$ cat config.mk
export PLATFORM = asap7
export DESIGN_NAME = cpu_bus_responder_flat
export DESIGN_NICKNAME = d
export VERILOG_FILES = /design/src/rtl/cpu_bus_pkg.sv /design/src/rtl/cpu_bus_responder_if.sv /design/src/rtl/cpu_bus_responder.sv /design/src/flat_wrapper.sv
export SDC_FILE = /design/constraint.sdc
export NUM_CORES = 1
export LEC_CHECK = 0
export ABC_CLOCK_PERIOD_IN_PS = 504
export BUFFER_PORTS_ARGS = -buffer_cell BUFx2_ASAP7_75t_R
export CAP_MARGIN = 15
export CORE_ASPECT_RATIO = 1.1
export CORE_MARGIN = 1.5
export CORE_UTILIZATION = 44
export CORNER = TC
export CTS_CLUSTER_DIAMETER = 5
export CTS_CLUSTER_SIZE = 10
export DETAILED_ROUTE_END_ITERATION = 12
export GPL_TIMING_DRIVEN = 0
export HOLD_SLACK_MARGIN = 12.0
export PLACE_DENSITY_LB_ADDON = 0.2
export SLEW_MARGIN = 20
export SYNTH_ARGS = -nofsm -noshare
export SYNTH_HDL_FRONTEND = slang
export SYNTH_SLANG_ARGS = --single-unit
$ cat constraint.sdc
# times in ps, capacitances in fF
create_clock -name clk -period 504 [get_ports clk]
set_input_delay 75.6 -clock clk [delete_from_list [all_inputs] [get_ports clk]]
set_output_delay 75.6 -clock clk [all_outputs]
set_load 2 [all_outputs]
$ cat src/rtl/cpu_bus_pkg.sv
// Shared definitions for the 68000 bus responder: state encoding,
// default decode constants and counter sizing.
package cpu_bus_pkg;

    typedef enum logic [2:0] {
        ST_IDLE,
        ST_MEM_WAIT,
        ST_MEM_ACK,
        ST_VPA_CYC,
        ST_END_WAIT
    } state_t;

    localparam int         RAM_WAIT_DEF = 2;
    localparam int         TIMEOUT_DEF  = 255;
    localparam logic [3:0] VPA_PAGE_DEF = 4'hE;
    localparam logic [2:0] FC_AUTOVEC   = 3'b111;

    // Bits needed to hold the larger of two counts without wrapping.
    function automatic int cnt_width(input int a, input int b);
        int m;
        m = (a > b) ? a : b;
        return (m < 1) ? 1 : $clog2(m + 1);
    endfunction

endpackage

$ cat src/rtl/cpu_bus_responder_if.sv
// 68000 bus signals seen by the responder: strobes, address, function
// code, E-clock sideband and the acknowledge lines driven back.
interface cpu_bus_responder_if;

    logic        cpu_en_p;
    logic        cpu_en_n;
    logic        _cpuAS;
    logic        _cpuUDS;
    logic        _cpuLDS;
    logic        _cpuRW;
    logic [2:0]  cpuFC;
    logic [23:1] cpuAddr;
    logic        _cpuVMA;
    logic        E_falling;
    logic        mem_ready;
    logic        _cpuDTACK;
    logic        _cpuVPA;
    logic        mem_sel;
    logic        via_strobe;
    logic        timeout;

    modport slave (
        input  cpu_en_p,
        input  cpu_en_n,
        input  _cpuAS,
        input  _cpuUDS,
        input  _cpuLDS,
        input  _cpuRW,
        input  cpuFC,
        input  cpuAddr,
        input  _cpuVMA,
        input  E_falling,
        input  mem_ready,
        output _cpuDTACK,
        output _cpuVPA,
        output mem_sel,
        output via_strobe,
        output timeout
    );

    modport master (
        output cpu_en_p,
        output cpu_en_n,
        output _cpuAS,
        output _cpuUDS,
        output _cpuLDS,
        output _cpuRW,
        output cpuFC,
        output cpuAddr,
        output _cpuVMA,
        output E_falling,
        output mem_ready,
        input  _cpuDTACK,
        input  _cpuVPA,
        input  mem_sel,
        input  via_strobe,
        input  timeout
    );

endinterface

$ cat src/rtl/cpu_bus_responder.sv
// Responds to 68000 bus cycles: DTACK for memory with wait/timeout,
// VPA for the E-clock peripheral page and autovector acknowledges.
module cpu_bus_responder
    import cpu_bus_pkg::*;
#(
    parameter int         RAM_WAIT = RAM_WAIT_DEF,
    parameter int         TIMEOUT  = TIMEOUT_DEF,
    parameter logic [3:0] VPA_PAGE = VPA_PAGE_DEF
) (
    input  logic              clk,
    input  logic              reset,
    cpu_bus_responder_if.slave bus
);

    localparam int CW = cnt_width(RAM_WAIT, TIMEOUT);
    localparam logic [CW-1:0] C_WAIT = CW'(RAM_WAIT);
    localparam logic [CW-1:0] C_TMO  = CW'(TIMEOUT);
    localparam logic [CW-1:0] C_ONE  = CW'(1);

    state_t        r_state;
    state_t        w_state_nx;
    logic [CW-1:0] r_wait;
    logic [CW-1:0] w_wait_nx;
    logic [CW-1:0] r_tmo;
    logic [CW-1:0] w_tmo_nx;
    logic          r_avec;
    logic          w_avec_nx;
    logic          r_strobed;
    logic          w_strobed_nx;
    logic          r_dtack_n;
    logic          w_dtack_n_nx;
    logic          r_vpa_n;
    logic          w_vpa_n_nx;
    logic          r_mem_sel;
    logic          w_mem_sel_nx;
    logic          r_via;
    logic          w_via_nx;
    logic          r_tmo_p;
    logic          w_tmo_p_nx;

    logic w_as;
    logic w_avec_hit;
    logic w_vpa_hit;
    logic w_e_hit;
    logic w_unused;

    assign w_as       = !bus._cpuAS;
    assign w_avec_hit = (bus.cpuFC == FC_AUTOVEC);
    assign w_vpa_hit  = (bus.cpuAddr[23:20] == VPA_PAGE);
    assign w_e_hit    = bus.E_falling && !bus._cpuVMA;

    // Data-strobe, direction and low address bits do not affect the
    // acknowledge protocol.
    assign w_unused = &{1'b0, bus._cpuUDS, bus._cpuLDS, bus._cpuRW,
                        bus.cpu_en_n, bus.cpuAddr[19:1]};

    always_ff @(posedge clk) begin
        if (reset) begin
            r_state   <= ST_END_WAIT;
            r_wait    <= '0;
            r_tmo     <= '0;
            r_avec    <= 1'b0;
            r_strobed <= 1'b0;
            r_dtack_n <= 1'b1;
            r_vpa_n   <= 1'b1;
            r_mem_sel <= 1'b0;
            r_via     <= 1'b0;
            r_tmo_p   <= 1'b0;
        end else begin
            r_state   <= w_state_nx;
            r_wait    <= w_wait_nx;
            r_tmo     <= w_tmo_nx;
            r_avec    <= w_avec_nx;
            r_strobed <= w_strobed_nx;
            r_dtack_n <= w_dtack_n_nx;
            r_vpa_n   <= w_vpa_n_nx;
            r_mem_sel <= w_mem_sel_nx;
            r_via     <= w_via_nx;
            r_tmo_p   <= w_tmo_p_nx;
        end
    end

    always_comb begin
        w_state_nx   = r_state;
        w_wait_nx    = r_wait;
        w_tmo_nx     = r_tmo;
        w_avec_nx    = r_avec;
        w_strobed_nx = r_strobed;
        w_dtack_n_nx = 1'b1;
        w_vpa_n_nx   = 1'b1;
        w_mem_sel_nx = 1'b0;
        w_via_nx     = 1'b0;
        w_tmo_p_nx   = 1'b0;

        unique case (r_state)
            ST_IDLE: begin
                if (w_as) begin
                    w_strobed_nx = 1'b0;
                    w_wait_nx    = C_WAIT;
                    w_tmo_nx     = '0;
                    // Autovector wins over the peripheral page.
                    if (w_avec_hit) begin
                        w_state_nx = ST_VPA_CYC;
                        w_avec_nx  = 1'b1;
                        w_vpa_n_nx = 1'b0;
                    end else if (w_vpa_hit) begin
                        w_state_nx = ST_VPA_CYC;
                        w_avec_nx  = 1'b0;
                        w_vpa_n_nx = 1'b0;
                    end else begin
                        w_state_nx   = ST_MEM_WAIT;
                        w_avec_nx    = 1'b0;
                        w_mem_sel_nx = 1'b1;
                    end
                end
            end

            ST_MEM_WAIT: begin
                if (!w_as) begin
                    w_state_nx = ST_IDLE;
                    w_wait_nx  = '0;
                    w_tmo_nx   = '0;
                end else begin
                    w_mem_sel_nx = 1'b1;
                    if (r_wait == '0 && bus.mem_ready) begin
                        w_state_nx   = ST_MEM_ACK;
                        w_dtack_n_nx = 1'b0;
                    end else if (r_tmo >= C_TMO) begin
                        w_state_nx   = ST_MEM_ACK;
                        w_dtack_n_nx = 1'b0;
                        w_tmo_p_nx   = 1'b1;
                    end else if (bus.cpu_en_p) begin
                        if (r_wait != '0) begin
                            w_wait_nx = r_wait - C_ONE;
                        end
                        w_tmo_nx = r_tmo + C_ONE;
                    end
                end
            end

            ST_MEM_ACK: begin
                if (!w_as) begin
                    w_state_nx = ST_IDLE;
                    w_wait_nx  = '0;
                    w_tmo_nx   = '0;
                end else begin
                    w_dtack_n_nx = 1'b0;
                    w_mem_sel_nx = 1'b1;
                end
            end

            ST_VPA_CYC: begin
                if (!w_as) begin
                    w_state_nx = ST_IDLE;
                end else begin
                    w_vpa_n_nx = 1'b0;
                    // One peripheral access per bus cycle.
                    if (!r_avec && !r_strobed && w_e_hit) begin
                        w_via_nx     = 1'b1;
                        w_strobed_nx = 1'b1;
                    end
                end
            end

            ST_END_WAIT: begin
                if (!w_as) begin
                    w_state_nx = ST_IDLE;
                end
            end

            default: begin
                w_state_nx = ST_IDLE;
            end
        endcase
    end

    assign bus._cpuDTACK  = r_dtack_n;
    assign bus._cpuVPA    = r_vpa_n;
    assign bus.mem_sel    = r_mem_sel;
    assign bus.via_strobe = r_via;
    assign bus.timeout    = r_tmo_p;

endmodule

$ cat src/flat_wrapper.sv
// flat-port wrapper written by rule: the top's interface ports become plain ports
module cpu_bus_responder_flat import cpu_bus_pkg::*;
#(
    parameter int         RAM_WAIT = RAM_WAIT_DEF,
    parameter int         TIMEOUT  = TIMEOUT_DEF,
    parameter logic [3:0] VPA_PAGE = VPA_PAGE_DEF
)
  (clk, reset, bus_cpu_en_p, bus_cpu_en_n, bus__cpuAS, bus__cpuUDS, bus__cpuLDS, bus__cpuRW, bus_cpuFC, bus_cpuAddr, bus__cpuVMA, bus_E_falling, bus_mem_ready, bus__cpuDTACK, bus__cpuVPA, bus_mem_sel, bus_via_strobe, bus_timeout);
  cpu_bus_responder_if bus_i ();
  input  logic clk;
  input  logic reset;
  input wire logic [$bits(bus_i.cpu_en_p)-1:0] bus_cpu_en_p;
  input wire logic [$bits(bus_i.cpu_en_n)-1:0] bus_cpu_en_n;
  input wire logic [$bits(bus_i._cpuAS)-1:0] bus__cpuAS;
  input wire logic [$bits(bus_i._cpuUDS)-1:0] bus__cpuUDS;
  input wire logic [$bits(bus_i._cpuLDS)-1:0] bus__cpuLDS;
  input wire logic [$bits(bus_i._cpuRW)-1:0] bus__cpuRW;
  input wire logic [$bits(bus_i.cpuFC)-1:0] bus_cpuFC;
  input wire logic [$bits(bus_i.cpuAddr)-1:0] bus_cpuAddr;
  input wire logic [$bits(bus_i._cpuVMA)-1:0] bus__cpuVMA;
  input wire logic [$bits(bus_i.E_falling)-1:0] bus_E_falling;
  input wire logic [$bits(bus_i.mem_ready)-1:0] bus_mem_ready;
  output wire logic [$bits(bus_i._cpuDTACK)-1:0] bus__cpuDTACK;
  output wire logic [$bits(bus_i._cpuVPA)-1:0] bus__cpuVPA;
  output wire logic [$bits(bus_i.mem_sel)-1:0] bus_mem_sel;
  output wire logic [$bits(bus_i.via_strobe)-1:0] bus_via_strobe;
  output wire logic [$bits(bus_i.timeout)-1:0] bus_timeout;
  assign bus_i.cpu_en_p = bus_cpu_en_p;
  assign bus_i.cpu_en_n = bus_cpu_en_n;
  assign bus_i._cpuAS = bus__cpuAS;
  assign bus_i._cpuUDS = bus__cpuUDS;
  assign bus_i._cpuLDS = bus__cpuLDS;
  assign bus_i._cpuRW = bus__cpuRW;
  assign bus_i.cpuFC = bus_cpuFC;
  assign bus_i.cpuAddr = bus_cpuAddr;
  assign bus_i._cpuVMA = bus__cpuVMA;
  assign bus_i.E_falling = bus_E_falling;
  assign bus_i.mem_ready = bus_mem_ready;
  assign bus__cpuDTACK = bus_i._cpuDTACK;
  assign bus__cpuVPA = bus_i._cpuVPA;
  assign bus_mem_sel = bus_i.mem_sel;
  assign bus_via_strobe = bus_i.via_strobe;
  assign bus_timeout = bus_i.timeout;
  cpu_bus_responder #(.RAM_WAIT(RAM_WAIT), .TIMEOUT(TIMEOUT), .VPA_PAGE(VPA_PAGE)) u_core (.clk(clk), .reset(reset), .bus(bus_i));
endmodule
$ cat asap7_excerpts/config.mk
# From asap7/config.mk (excerpt)
# A value set with ?= is a default, which the design's own settings replace.
export DONT_USE_CELLS          = *x1p*_ASAP7* *xp*_ASAP7*
export DONT_USE_CELLS          += SDF* ICG*
export MIN_ROUTING_LAYER       ?= M2
export MIN_CLK_ROUTING_LAYER   ?= M4
export MAX_ROUTING_LAYER       ?= M7
$ cat asap7_excerpts/tech.lef
# From asap7/lef/asap7_tech_1x_201209.lef (excerpt)
LAYER M2
  TYPE ROUTING ;
  DIRECTION HORIZONTAL ;
  WIDTH 0.018 ;
  PITCH 0.045 0.036 ;
END M2
LAYER M3
  TYPE ROUTING ;
  DIRECTION VERTICAL ;
  PITCH 0.036 ;
  WIDTH 0.018 ;
END M3
LAYER M4
  TYPE ROUTING ;
  DIRECTION HORIZONTAL ;
  PITCH 0.048 ;
  WIDTH 0.024 ;
END M4
LAYER M5
  TYPE ROUTING ;
  DIRECTION VERTICAL ;
  PITCH 0.048 ;
  WIDTH 0.024 ;
END M5
LAYER M6
  TYPE ROUTING ;
  DIRECTION HORIZONTAL ;
  PITCH 0.064 ;
  WIDTH 0.032 ;
END M6
LAYER M7
  TYPE ROUTING ;
  DIRECTION VERTICAL ;
  PITCH 0.064 ;
  WIDTH 0.032 ;
  TYPE ROUTING ;
  DIRECTION VERTICAL ;
END M7
# From asap7/lef/asap7sc7p5t_28_R_1x_220121a.lef (excerpt)
SITE asap7sc7p5t
  CLASS CORE ;
  SIZE 0.054 BY 0.270 ;
END asap7sc7p5t
$ cat asap7_excerpts/setRC.tcl
# From asap7/setRC.tcl (excerpt)
# Resistance in kohm and capacitance in fF, per um of wire. Final timing uses extracted values instead.
set_layer_rc -layer M2 -resistance 4.62311E-02 -capacitance 1.84542E-01
set_layer_rc -layer M3 -resistance 3.63251E-02 -capacitance 1.53955E-01
set_layer_rc -layer M4 -resistance 2.03083E-02 -capacitance 1.89434E-01
set_layer_rc -layer M5 -resistance 1.93005E-02 -capacitance 1.71593E-01
set_layer_rc -layer M6 -resistance 1.18619E-02 -capacitance 1.76146E-01
set_layer_rc -layer M7 -resistance 1.25311E-02 -capacitance 1.47030E-01
set_wire_rc -signal -resistance 3.23151E-02 -capacitance 1.73323E-01
set_wire_rc -clock -resistance 5.13971E-02 -capacitance 1.44549E-01
$ cat asap7_excerpts/cells.lib
/* Parts of the Liberty data used for synthesis and timing (excerpt, values as in the source). It
   holds, for a selection of cell families, the type with the most total area after synthesis of run
   1. Some cells of the worst setup path after layout of run 1 are included. Some of that path's
   arcs have their delay table, with only the index points near the path's slews and loads. All
   files have the units and conditions of the first. Everything else is left out. */
/* asap7/lib/NLDM/asap7sc7p5t_AO_RVT_TT_nldm_211120.lib.gz */
library (asap7sc7p5t_AO_RVT_TT_nldm_211120) {
  delay_model : table_lookup;
  capacitive_load_unit (1,ff);
  leakage_power_unit : "1pW";
  time_unit : "1ps";
  voltage_unit : "1V";
  input_threshold_pct_fall : 50;
  input_threshold_pct_rise : 50;
  nom_temperature : 25;
  nom_voltage : 0.7;
  output_threshold_pct_fall : 50;
  output_threshold_pct_rise : 50;
  slew_lower_threshold_pct_fall : 10;
  slew_lower_threshold_pct_rise : 10;
  slew_upper_threshold_pct_fall : 90;
  slew_upper_threshold_pct_rise : 90;
  operating_conditions (PVT_0P7V_25C) {
    process : 1;
    temperature : 25;
    voltage : 0.7;
  }
  cell (AO21x1_ASAP7_75t_R) {
    area : 0.08748;
    leakage_power () {
      value : 121.333;
    }
    pin (Y) {
      direction : output;
      function : "(A1 * A2) + (B)";
      max_capacitance : 46.08;
    }
    pin (A1) {
      direction : input;
      capacitance : 0.556025;
    }
    pin (A2) {
      direction : input;
      capacitance : 0.57002;
    }
    pin (B) {
      direction : input;
      capacitance : 0.570737;
    }
  }
}
/* asap7/lib/NLDM/asap7sc7p5t_INVBUF_RVT_TT_nldm_220122.lib.gz */
library (asap7sc7p5t_INVBUF_RVT_TT_nldm_211120) {
  cell (INVx1_ASAP7_75t_R) {
    area : 0.04374;
    leakage_power () {
      value : 51.1588;
    }
    pin (Y) {
      direction : output;
      function : "!A";
      max_capacitance : 46.08;
    }
    pin (A) {
      direction : input;
      capacitance : 0.619928;
    }
  }
}
/* asap7/lib/NLDM/asap7sc7p5t_OA_RVT_TT_nldm_211120.lib.gz */
library (asap7sc7p5t_OA_RVT_TT_nldm_211120) {
  lu_table_template (delay_template_7x7_x1) {
    variable_1 : input_net_transition;
    variable_2 : total_output_net_capacitance;
  }
  cell (OA211x2_ASAP7_75t_R) {
    area : 0.11664;
    pin (Y) {
      direction : output;
      function : "(A1 * B * C) + (A2 * B * C)";
      max_capacitance : 92.16;
      timing () {
        related_pin : "A2";
        timing_sense : positive_unate;
        timing_type : combinational;
        cell_fall (delay_template_7x7_x1) {
          index_1 ("20, 40, 80");
          index_2 ("1.44, 2.88");
          values ( \
            "35.7935, 39.7477", \
            "42.454, 46.3592", \
            "53.2941, 57.3994" \
          );
        }
      }
    }
    pin (A1) {
      direction : input;
      capacitance : 0.488092;
    }
    pin (A2) {
      direction : input;
      capacitance : 0.516908;
    }
    pin (B) {
      direction : input;
      capacitance : 0.393812;
    }
    pin (C) {
      direction : input;
      capacitance : 0.404454;
    }
  }
}
/* asap7/lib/NLDM/asap7sc7p5t_SEQ_RVT_TT_nldm_220123.lib */
library (asap7sc7p5t_SEQ_RVT_TT_nldm_220123) {
  lu_table_template (delay_template_7x7) {
    variable_1 : input_net_transition;
    variable_2 : total_output_net_capacitance;
  }
  cell (DFFHQNx1_ASAP7_75t_R) {
    area : 0.2916;
    leakage_power () {
      value : 229.737;
    }
    pin (QN) {
      direction : output;
      function : "IQN";
      max_capacitance : 46.08;
      timing () {
        related_pin : "CLK";
        timing_sense : non_unate;
        timing_type : rising_edge;
        cell_rise (delay_template_7x7) {
          index_1 ("40, 80");
          index_2 ("2.88, 5.76");
          values ( \
            "70.0953, 83.3979", \
            "77.5282, 90.8352" \
          );
        }
      }
    }
    pin (CLK) {
      direction : input;
      capacitance : 0.474736;
    }
    pin (D) {
      direction : input;
      capacitance : 0.558822;
    }
    ff (IQN,IQNN) {
      clocked_on : "CLK";
      next_state : "!D";
    }
  }
}
/* asap7/lib/NLDM/asap7sc7p5t_SIMPLE_RVT_TT_nldm_211120.lib.gz */
library (asap7sc7p5t_SIMPLE_RVT_TT_nldm_211120) {
  lu_table_template (delay_template_7x7_x1) {
    variable_1 : input_net_transition;
    variable_2 : total_output_net_capacitance;
  }
  cell (NOR2x1_ASAP7_75t_R) {
    area : 0.08748;
    pin (Y) {
      direction : output;
      function : "(!A * !B)";
      max_capacitance : 46.08;
      timing () {
        related_pin : "B";
        timing_sense : negative_unate;
        timing_type : combinational;
        cell_rise (delay_template_7x7_x1) {
          index_1 ("10, 20");
          index_2 ("0.72, 1.44, 2.88");
          values ( \
            "9.71345, 12.7294, 18.3724", \
            "12.2779, 15.8252, 21.623" \
          );
        }
      }
    }
    pin (A) {
      direction : input;
      capacitance : 1.00136;
    }
    pin (B) {
      direction : input;
      capacitance : 1.01718;
    }
  }
  cell (OR4x1_ASAP7_75t_R) {
    area : 0.10206;
    pin (Y) {
      direction : output;
      function : "(A) + (B) + (C) + (D)";
      max_capacitance : 46.08;
      timing () {
        related_pin : "C";
        timing_sense : positive_unate;
        timing_type : combinational;
        cell_fall (delay_template_7x7_x1) {
          index_1 ("40, 80");
          index_2 ("1.44, 2.88");
          values ( \
            "46.9748, 53.553", \
            "53.1594, 59.9944" \
          );
        }
      }
    }
    pin (A) {
      direction : input;
      capacitance : 0.596175;
    }
    pin (B) {
      direction : input;
      capacitance : 0.551855;
    }
    pin (C) {
      direction : input;
      capacitance : 0.547777;
    }
    pin (D) {
      direction : input;
      capacitance : 0.567232;
    }
  }
}
# == Yosys cells after proc, flatten, opt, wreduce, memory -nomap -nowiden ==
# Index checks and enable logic that the tools add are counted.
# classes
bitwise_logic,3
n_addsub,2
mux,41
eq_ne,16
reduce_logical,21
magnitude_cmp,1
# op_table
cell,count
8-bit 2-to-1 mux,12
8-bit one-hot mux with 3 select lines,2
3-bit 2-to-1 mux,6
1-bit 2-to-1 mux,15
"3-bit != test, second input constant",3
3-bit one-hot mux with 3 select lines,1
"8-bit by 1-bit adder with 8-bit output, second input constant",1
"8-bit greater-or-equal comparator, second input constant",1
8-bit logical NOT,1
1-bit one-hot mux with 2 select lines,4
8-bit nonzero test,1
"8-bit by 1-bit subtractor with 8-bit output, second input constant",1
7-bit AND reduction,1
"3-bit by 2-bit == test with 1-bit output, second input constant",2
"3-bit == test, second input constant",2
"2-bit != test, second input constant",3
6-bit AND reduction,1
3-bit OR reduction,2
"4-bit == test, second input constant",1
1-bit logical AND,4
"2-bit by 1-bit != test with 1-bit output, second input constant",2
"4-bit by 2-bit != test with 1-bit output, second input constant",1
4-bit AND reduction,1
4-bit OR reduction,1
other kinds (11),15
# word_totals
register_bits,26
out_inout_bits,5
word_cells,94
inputBits,37

# == Longest topological paths before layout ==
# Gate-level depths: netlist of run 1.
# depth
depth_word,7
ltp_mapped,7

# == Least setup slack after synthesis of run 1 ==
# OpenSTA, ideal clock, no wires.
# synth_path
kind,register to register
startpoint,register u_core.r_state[1]
endpoint,register u_core.r_wait[1]
required_ps,483.7
arrival_ps,258.7
slack_ps,225.0
path_stages_with_launch,7
path_cell_list,DFFHQNx1 > INVx1 > OR4x1 > BUFx2 > OA211x2 > NOR2x1 > AO32x2
# synth_via
elab_chain_len,3
elab_cells_between_ends,12
classes_between,eq/ne (8); mux (1); reduce/logical (3)
# synth_rtl
element,line,source
from (decl),cpu_bus_responder.sv:20,state_t r_state;
from (signal assigned),cpu_bus_responder.sv:70,r_state <= w_state_nx;
"3-bit by 1-bit == test with 1-bit output, or another cell as far along",cpu_bus_responder.sv:95,unique case (r_state)
"3-bit by 2-bit != test with 1-bit output (no source line), or another cell as far along",-,
7-bit AND reduction (no source line),-,
to (signal assigned),cpu_bus_responder.sv:71,r_wait <= w_wait_nx;
to (decl),cpu_bus_responder.sv:22,logic [CW-1:0] r_wait;
# Parallel ways exist; a longest one is shown, timed or not.
# A chain may end at the register's enable or synchronous reset.

# == Final worst setup path of run 1 ==
# Same ends and word-level chain as after synthesis.

# == Cells and area after synthesis of run 1, for the excerpt's cell types ==
# synth_cell_usage
cell_type,count,area_um2
DFFHQNx1,26,7.582
INVx1,29,1.268
AO21x1,11,0.962
NOR2x1,11,0.962
OR4x1,5,0.510
OA211x2,3,0.350
other types (31),92,10.775
all cells,177,22.409

# == Cell delays on the worst setup path of the routed design of run 1 ==
# Loads are pin plus wire capacitance. Wire resistance can move a delay away from a plain table lookup.
# layout_path_start
kind,register to register
launch_clock_arrival_ps,51.5
# layout_path_arcs
cell_type,pins,edge_in_out,wire_delay_in_ps,in_slew_ps,load_fF,cell_delay_ps
DFFHQNx1,CLK->QN,rise->rise,0.0,46.0,5.42,82.7
INVx1,A->Y,rise->fall,0.5,59.8,4.19,34.2
OR4x1,C->Y,fall->fall,0.4,42.7,2.73,53.2
BUFx2,A->Y,fall->fall,0.2,28.6,9.18,39.5
OA211x2,A2->Y,fall->fall,1.0,38.6,1.09,41.0
NOR2x1,B->Y,fall->rise,0.1,14.1,0.49,9.7
AO32x2,B1->Y,rise->rise,0.0,14.0,0.76,29.0
# layout_path_end
arrival_ps,343.1
required_ps,549.0
slack_ps,206.0

==> flow_summary.ini, run 1 <==
[cells_and_area]
area_growth_pct = 14.2
drive_above_1_share = 0.322
layout.cells.non_filler = 253
fin_util = 0.520
diodes = 0
top_regs = u_core.r_tmo: 8 flops, u_core.r_wait: 8 flops, u_core.r_state: 3 flops
final_nets = 237
fill_cells = 252
fin_area_um2 = 25.6

[synthesis]
synthCells = 177
synth-seq-cells = 26
ys_types = 37
syn-num-nets = 214
syn_area_per_cell_um2 = 0.127
syn_area_um2 = 22.4
ys_seq_area_frac = 0.338
synth_xor_area_frac = 0.0143
yosys_warnings = 1
synth_comb_area_leader = simple AND/OR/NAND/NOR gates
synth-compound-area-share = 0.243
ys_top_cells_by_area = DFFHQNx1 (34%), INVx1 (5.7%), AO21x1 (4.3%), NOR2x1 (4.3%), AO31x2 (4.2%)
yosysTopAreaCellShare = 0.338
synthAdderAreaFrac = 0
synth_top_area_cell = DFFHQNx1
synthSimpleGateAreaFrac = 0.299

[worst_setup_path]
path_class = flip-flop to flip-flop
r2r_setup_slack_ps = 206
end_kind = flip-flop
cp-start-kind = flip-flop
crit_path_max_fanout = 10
arrival_ps = 343
cp_cell_sequence = INVx1 > OR4x1 > BUFx2 > OA211x2 > NOR2x1 > AO32x2
required_ps = 549
crit_path_max_incr_delay_ps = 83
crit_buf_inv = 2
crit_slowest_cell = DFFHQNx1
path_delay_family = flip-flops

[clocking]
cts_root_buf = BUFx2
clk_latency_ps = 52
cts_tree = built
clk_path_buf_depth = 2
path_clk_slew_ps = 46
clock-sinks = 26
post-cts-setup-buffer-count = 0
cts_made_buffers = 3
cts_hold_buf = 0
post_cts_resized = 0
cts_max_level = 1

[drt]
wirelength_um = 394
m4_length_um = 21
viasPerCell = 6.45
wl_m3_um = 198
wirelength_m2_um = 155
wl_per_cell_um = 1.56
vias = 1632
drtPass1Iterations = 2
drt_iter0_drc = 13
remaining_drc_errors = 0
ant_nets = 0

[placed_design]
port_buffers = 18
gp_congestion = 0.487
place_inst = 249
dpl_cell_area_um2 = 25.3
place_hpwl_um = 311

[floorplan]
die_h_um = 10.5
rows = 27
core-area_um2 = 49.2
ios = 42
initial_utilization = 0.455
design.die.area_um2 = 103
die_w_um = 9.80

[timing]
finalSetupTns_ps = 0
fmax_ghz = 3.36
rsz0062_at_grt = false
finalClockSkew_ps = 4.95
setup_viol = 0
hold_viol_final = 0
period_share = 0.591
slew_headroom = 0.782
tightest_slew_ps = 69.9
slew_viol_final = 0
fin_crit_ps = 298

[min_path]
hold_path_class = input pin to flip-flop

[global_routing]
grt_pass1_wl_um = 672
overflow = 0
grt_pass1_vias = 1565
track_usage = 0.0488
grt_start_max_net_pins = 16

[power_and_ir_drop]
ir_drop_mv = 0.950
p_leak_nw = 22.6
power_density_nw_per_um2 = 4230

[run_status]
outcome = complete, no violations

[run]
drv_cap = 0
logic make-up after synthesis:
group	Yosys count
buffers and inverters	38
DFF	26
xor gates and xnor gates	2
and+or+nand+nor	68
AOI/OAI and AO/OA	43
Yosys cell counts:
cell      count
AOI211x1      3
OR3x1         6
OA21x2        2
AND4x1        7
BUFx3         1
OR4x2         5
NAND3x1       2
BUFx6f        2
AND2x2        4
INVx1        29
OR2x4         1
XNOR2x2       1
NAND2x1       9
OR2x2         2
OAI22x1       4
OR4x1         5
AO31x2        4
BUFx2         3
NOR2x1       11
BUFx12f       1
AOI21x1       5
AND2x4        1
AND5x1        1
DFFHQNx1     26
AO32x2        2
AO22x1        1
AO21x2        3
AO21x1       11
AND4x2        3
BUFx4f        2
OAI21x1       4
AOI22x1       1
AND3x1        9
OA211x2       3
OR5x2         1
OR5x1         1
XOR2x2        1
stage by stage:
stage               total power, mW  hold WS (ps)  setup slack [ps]
floorplan                    0.0810          48.7               225
global route                  0.111          48.1               195
global placement             0.0846          51.3               207
detailed placement           0.0848          52.0               206
CTS                           0.109          49.3               205
finish                        0.108          50.7               206
cell usage in the layout (no fill, tap or decap), types with 3 or more instances in the layout:
cell and n:
AND4x1 7, BUFx2 24, OA211x2 3, AOI21x1 5, NAND2x1 9, DFFHQNx1 26, INVx1 29, OAI21x1 4
AND3x1 9, AND2x2 4, OR4x1 5, AO21x2 3, OR3x1 6, AO31x2 4, AND4x2 3, AOI211x1 3
OAI22x1 4, AO21x1 11, NOR2x1 11, OR4x2 5
worst min-delay path: stages:
cell    delay (ps)
BUFx2           19
NOR2x1          10
AO21x1          19
report_power, final:
group | total, mW | leakage (nW) | switching (mW) | internal [mW]
clock | 0.0264 | 0.281 | 0.0193 | 0.00708
combinational | 0.0194 | 16.6 | 0.0105 | 0.00886
sequential | 0.0626 | 5.70 | 0.000923 | 0.0617
total | 0.108 | 22.6 | 0.0307 | 0.0776
path summary, 6_finish.rpt:
| path | start | endpoint | depth (start not counted) |
|---|---|---|---|
| worst max-delay path | u_core.r_state[1]$_SDFFE_PP0P_ | u_core.r_wait[1]$_SDFFE_PP0P_ | 6 |
| worst min register to register | u_core.r_wait[7]$_SDFFE_PP0P_ | u_core.r_wait[7]$_SDFFE_PP0P_ | 1 |
| worst min-delay path | bus__cpuAS | u_core.r_state[2]$_SDFFE_PP1P_ | 3 |
| worst max register to register | u_core.r_state[1]$_SDFFE_PP0P_ | u_core.r_wait[1]$_SDFFE_PP0P_ | 6 |
layer usage:
metal  up-vias  part of all wire  track usage
M3          74              0.50       0.0986
M6           0                 0            0
M5           0             0.046       0.0211
M1         665                 -            -
M4          19             0.053       0.0101
M2         874              0.39        0.106
M7           -                 0            0
cell type report:
type / instances / area [um2] / share of cell area
clock inverters: 1 / 0.0729 / 0.00285
multi-input cells: 113 / 12.5 / 0.487
flip-flops and latches: 26 / 7.58 / 0.296
inverters: 29 / 1.27 / 0.0496
plain buffers: 9 / 1.09 / 0.0427
clock buffers: 3 / 0.219 / 0.00855
repair buffers: 18 / 1.31 / 0.0513
well taps: 54 / 1.57 / 0.0615
Note: power is estimated with default switching activity, not from simulation.
==> run 2, diff against run 1 <==
ABC_CLOCK_PERIOD_IN_PS = 300   (was 504)
clock period = 300 ps   (was 504 ps; I/O delays follow)
==> flow_summary.ini, run 2 (synthesis gave the netlist of run 1 again) <==
[placed_design]
post-place-ws_ps = 1.96
port_buffers = 18
place_inst = 249
place_hpwl_um = 311
dpl_cell_area_um2 = 25.3
gp_congestion = 0.487

[cells_and_area]
final_nets = 241
final_common_cell = INVx1
top_regs = u_core.r_tmo: 8 flops, u_core.r_wait: 8 flops, u_core.r_state: 3 flops
diodes = 0
layout.cells.non_filler = 257
layout_common_cells = INVx1 (29), DFFHQNx1 (25), BUFx2 (24)
fill_cells = 258
drive_above_1_share = 0.340
area_growth_pct = 15.8
fin_area_um2 = 26.0

[power_and_ir_drop]
ir_drop_mv = 1.60
power_density_nw_per_um2 = 7030
p_leak_nw = 23.4

[timing]
fmax_ghz = 3.40
finalClockSkew_ps = 4.96
slew_headroom = 0.784
tightest_slew_ps = 69.1
finalSetupTns_ps = 0
setup_viol = 0
rsz0062_at_grt = false
fin_hold_ws_ps = 20.1
fin_crit_ps = 294
hold_viol_final = 0
slew_viol_final = 0
worst_slack_ps = 6.10
period_share = 0.980

[worst_setup_path]
r2r_setup_slack_ps = 6
arrival_ps = 333
end_kind = flip-flop
ff2ff_path_depth = 7
r2r-start = u_core.r_tmo[5]$_SDFFE_PP0P_
crit_path_max_fanout = 10
required_ps = 339
crit_path_start = u_core.r_tmo[5]$_SDFFE_PP0P_
path_class = flip-flop to flip-flop
cp-start-kind = flip-flop
worstReg2RegEnd = u_core.r_wait[0]$_SDFFE_PP0P_

[min_path]
hold_path_end = u_core.r_state[2]$_SDFFE_PP1P_
min_path_cells = 3
hold_path_class = input pin to flip-flop
min-delay-start = bus__cpuAS

[clocking]
clk_path_buf_depth = 2
cts_hold_buf = 0
path_clk_slew_ps = 46
clk_latency_ps = 52
cts_root_buf = BUFx2
cts_made_buffers = 3
clock-sinks = 26
cts_max_level = 1
cts_tree = built

[floorplan]
ios = 42
core-area_um2 = 49.2
die_h_um = 10.5
design.die.area_um2 = 103
rows = 27
initial_utilization = 0.455
die_w_um = 9.80

[global_routing]
grt_start_max_net_pins = 16
grt_pass1_wl_um = 672
grt_pass1_vias = 1565
overflow = 0
track_usage = 0.0488

[drt]
wirelength_um = 400
m4_length_um = 21
vias = 1664
viasPerCell = 6.47
wirelength_m2_um = 155
remaining_drc_errors = 0
drtPass1Iterations = 2
drt_iter0_drc = 14
wl_m3_um = 205
wl_per_cell_um = 1.56
ant_nets = 0

[run]
drv_cap = 0

[run_status]
outcome = complete, no violations
run 2: layer usage:
metal  vias up  part of all wire  global-route usage
M4          20             0.053              0.0101
M1         673                 -                   -
M2         895              0.39               0.106
M6           0                 0                   0
M5           0             0.043              0.0211
M7           -                 0                   0
M3          76              0.51              0.0986
run 2: stage by stage:
step / util / power [mW]
finish: 0.527 / 0.182
global route: 0.527 / 0.187
CTS: 0.520 / 0.183
detailed placement: 0.514 / 0.142
floorplan: - / 0.136
global placement: 0.514 / 0.142
run 2: repair_timing:
action                     CTS  global route
setup endpoints to repair    0             7
gates resized for setup      0             1
setup buffers                0             4
run 2: layout make-up:
cell class / instances / area (um2) / share of cell area
clock buffers: 3 / 0.219 / 0.00843
flip-flops and latches: 26 / 7.60 / 0.293
well taps: 54 / 1.57 / 0.0607
repair buffers: 22 / 1.66 / 0.0640
plain buffers: 9 / 1.09 / 0.0421
multi-input cells: 113 / 12.5 / 0.480
inverters: 29 / 1.27 / 0.0489
clock inverters: 1 / 0.0729 / 0.00281
run 2: worst max-delay path by stage:
stage / endpoint / slack (ps) / depth (start not counted)
3_5_place_dp: u_core.r_wait[1]$_SDFFE_PP0P_ / 2 / 6
4_1_cts: u_core.r_wait[1]$_SDFFE_PP0P_ / 1 / 6
3_3_place_gp: u_core.r_wait[1]$_SDFFE_PP0P_ / 3 / 6
5_1_grt: u_core.r_wait[0]$_SDFFE_PP0P_ / 0.9 / 7
2_1_floorplan: u_core.r_wait[1]$_SDFFE_PP0P_ / 21 / 6
6_report: u_core.r_wait[0]$_SDFFE_PP0P_ / 6 / 7
run 2: critical path, cell delays in order (launching register included):
cell	delay, ps
DFFHQNx1	78
OR4x2	57
OA21x2	29
BUFx6f	21
AND4x2	28
BUFx12f	24
OR2x2	29
OAI21x1	13
run 2: where the power goes:
part	leakage (nW)	internal [mW]	switching, mW
Sequential	5.75	0.104	0.00139
Combinational	17.4	0.0152	0.0180
Clock	0.281	0.0119	0.0323
Total	23.4	0.131	0.0517
==> run 3, diff against run 2 <==
ABC_AREA = 1   (was default)
CTS_CLUSTER_DIAMETER = 10   (was 5)
==> flow_summary.ini, run 3 <==
[synthesis]
async_reset_ff_frac = 0
synthAdderAreaFrac = 0
synth_top_area_cell = DFFHQNx1
synth-compound-area-share = 0.265
synth-seq-cells = 26
synth_xor_area_frac = 0.0189
synthMostInstantiatedCell = NAND2x1
syn_area_um2 = 25.4
ys_seq_area_frac = 0.298
yosysTopAreaCellShare = 0.298
synth_common_cells = NAND2x1 (33), INVx1 (32), AOI21x1 (26), DFFHQNx1 (26), NOR2x1 (22)
syn_area_per_cell_um2 = 0.117
synth_comb_area_leader = simple AND/OR/NAND/NOR gates
yosys_warnings = 1
ys_types = 26
synthSimpleGateAreaFrac = 0.339
syn-num-nets = 254
ys_top_cells_by_area = DFFHQNx1 (30%), AOI21x1 (12%), NAND2x1 (11%), OAI21x1 (7.8%), NOR2x1 (7.6%)
synth_ff_type = DFFHQNx1
synthCells = 217

[drt]
wirelength_um = 420
remaining_drc_errors = 0
drt_iter0_drc = 26
vias = 1715
wl_per_cell_um = 1.38
viasPerCell = 5.62
drtPass1Iterations = 2
ant_nets = 0

[min_path]
hold_path_class = input pin to flip-flop

[timing]
slew_viol_final = 0
rsz0062_at_grt = false
period_share = 0.964
fin_hold_ws_ps = 15.7
fin_crit_ps = 289
finalClockSkew_ps = 4.79
hold_viol_final = 0
setup_viol = 0
slew_headroom = 0.770
fmax_ghz = 3.46
tightest_slew_ps = 73.4
worst_slack_ps = 10.8

[clocking]
clk_latency_ps = 52
cts_made_buffers = 3
clock-sinks = 26
clk_path_buf_depth = 2
path_clk_slew_ps = 47
cts_tree = built
cts_max_level = 1
cts_hold_buf = 0
cts_root_buf = BUFx2

[global_routing]
grt_pass1_wl_um = 711
overflow = 0
grt_pass1_vias = 1697
grt_start_max_net_pins = 16
track_usage = 0.0474

[run_status]
outcome = complete, no violations

[worst_setup_path]
cp_cell_sequence = NAND2x2 > NOR2x2 > AND2x4 > INVx6 > AOI21x1 > BUFx4f > NOR2x2 > NAND2x1 > AOI21x1
crit_path_max_fanout = 10
arrival_ps = 325
path_class = flip-flop to flip-flop
end_kind = flip-flop
required_ps = 336
crit_path_max_incr_delay_ps = 75
path_delay_family = simple AND/OR/NAND/NOR gates
crit_buf_inv = 2
cp-start-kind = flip-flop
crit_slowest_cell = DFFHQNx1

[floorplan]
initial_utilization = 0.452
design.die.area_um2 = 112
die_w_um = 10.2
die_h_um = 11.0
ios = 42
rows = 29
core-area_um2 = 56.2

[placed_design]
gp_congestion = 0.525
port_buffers = 17
place_inst = 292
post-place-ws_ps = -28.8
place_hpwl_um = 320

[cells_and_area]
fin_util = 0.526
top_regs = u_core.r_tmo: 8 flops, u_core.r_wait: 8 flops, u_core.r_state: 3 flops
fill_cells = 331
final_common_cell = NAND2x1
layout_common_cells = NAND2x1 (33), INVx1 (32), AOI21x1 (26), DFFHQNx1 (26), BUFx2 (23)
drive_above_1_share = 0.263
area_growth_pct = 16.4
diodes = 0
final_nets = 285
layout.cells.non_filler = 305

[run]
drv_cap = 0

[power_and_ir_drop]
ir_drop_mv = 2.05
p_leak_nw = 24.8
power_density_nw_per_um2 = 8030
==> run 3: cell count changes in the layout (fill, tap and decap cells not counted), sizes merged, moves of 5 or more <==
cell   change
NOR2      +16
AOI21     +21
AO21       -5
AND4       -9
INV        +7
NAND2     +28
OR3        -5
OR4       -10
OAI21     +13
==> run 3: path summary, 6_finish.rpt <==
path                                   from                       endpoint  slack, ps  cells after the start
max          u_core.r_state[1]$_SDFFE_PP0P_  u_core.r_wait[4]$_SDFFE_PP0P_         11                      9
min                                   reset   u_core.r_tmo[3]$_SDFFE_PP0P_         16                      2
max reg2reg  u_core.r_state[1]$_SDFFE_PP0P_  u_core.r_wait[4]$_SDFFE_PP0P_         11                      9
min reg2reg    u_core.r_tmo[7]$_SDFFE_PP0P_   u_core.r_tmo[7]$_SDFFE_PP0P_         53                      1
==> run 3: power by group <==
group	switching (mW)	total, mW	leakage, nW	internal (mW)
sequential	0.00494	0.114	5.73	0.109
combinational	0.0504	0.0784	18.8	0.0280
clock	0.0327	0.0446	0.281	0.0119
==> run 3: routing by layer <==
layer | vias to the layer above | wire (um) | share of wire | track usage
M1 | 751 | - | - | -
M2 | 904 | 178 | 0.42 | 0.112
M3 | 43 | 207 | 0.49 | 0.0932
M4 | 17 | 16 | 0.038 | 0.00999
M5 | 0 | 17 | 0.040 | 0.0143
M6 | 0 | 0 | 0 | 0
M7 | - | 0 | 0 | 0
==> run 3: kinds of logic after synthesis <==
group,count (synthesis)
simple gates,88
compound gates,60
buf+inv,40
flops,26
xor+xnor,3
==> run 3: final cells by class <==
type / instances / area [um2] / area share
clock buffer: 3 / 0.219 / 0.00739
inverter: 36 / 1.69 / 0.0572
buffer: 4 / 0.335 / 0.0113
sequential: 26 / 7.58 / 0.256
multi-input combinational: 151 / 16.0 / 0.540
timing repair buffer: 26 / 2.03 / 0.0685
tap: 58 / 1.69 / 0.0572
clock inverter: 1 / 0.0729 / 0.00246
==> run 3: metrics by stage <==
step	TNS, ps	total power [mW]	area (um2)
2_1_floorplan	0	0.183	25.4
3_3_place_gp	-397	0.193	28.3
3_5_place_dp	-405	0.193	28.3
4_1_cts	0	0.237	28.9
5_1_grt	0	0.246	29.6
6_report	0	0.237	29.6
==> run 3: repair_timing <==
| action | CTS | global route |
|---|---|---|
| resized for setup | 0 | 2 |
| pin swaps | 1 | 3 |
| setup buffers | 3 | 6 |
| setup endpoints to repair | 15 | 15 |
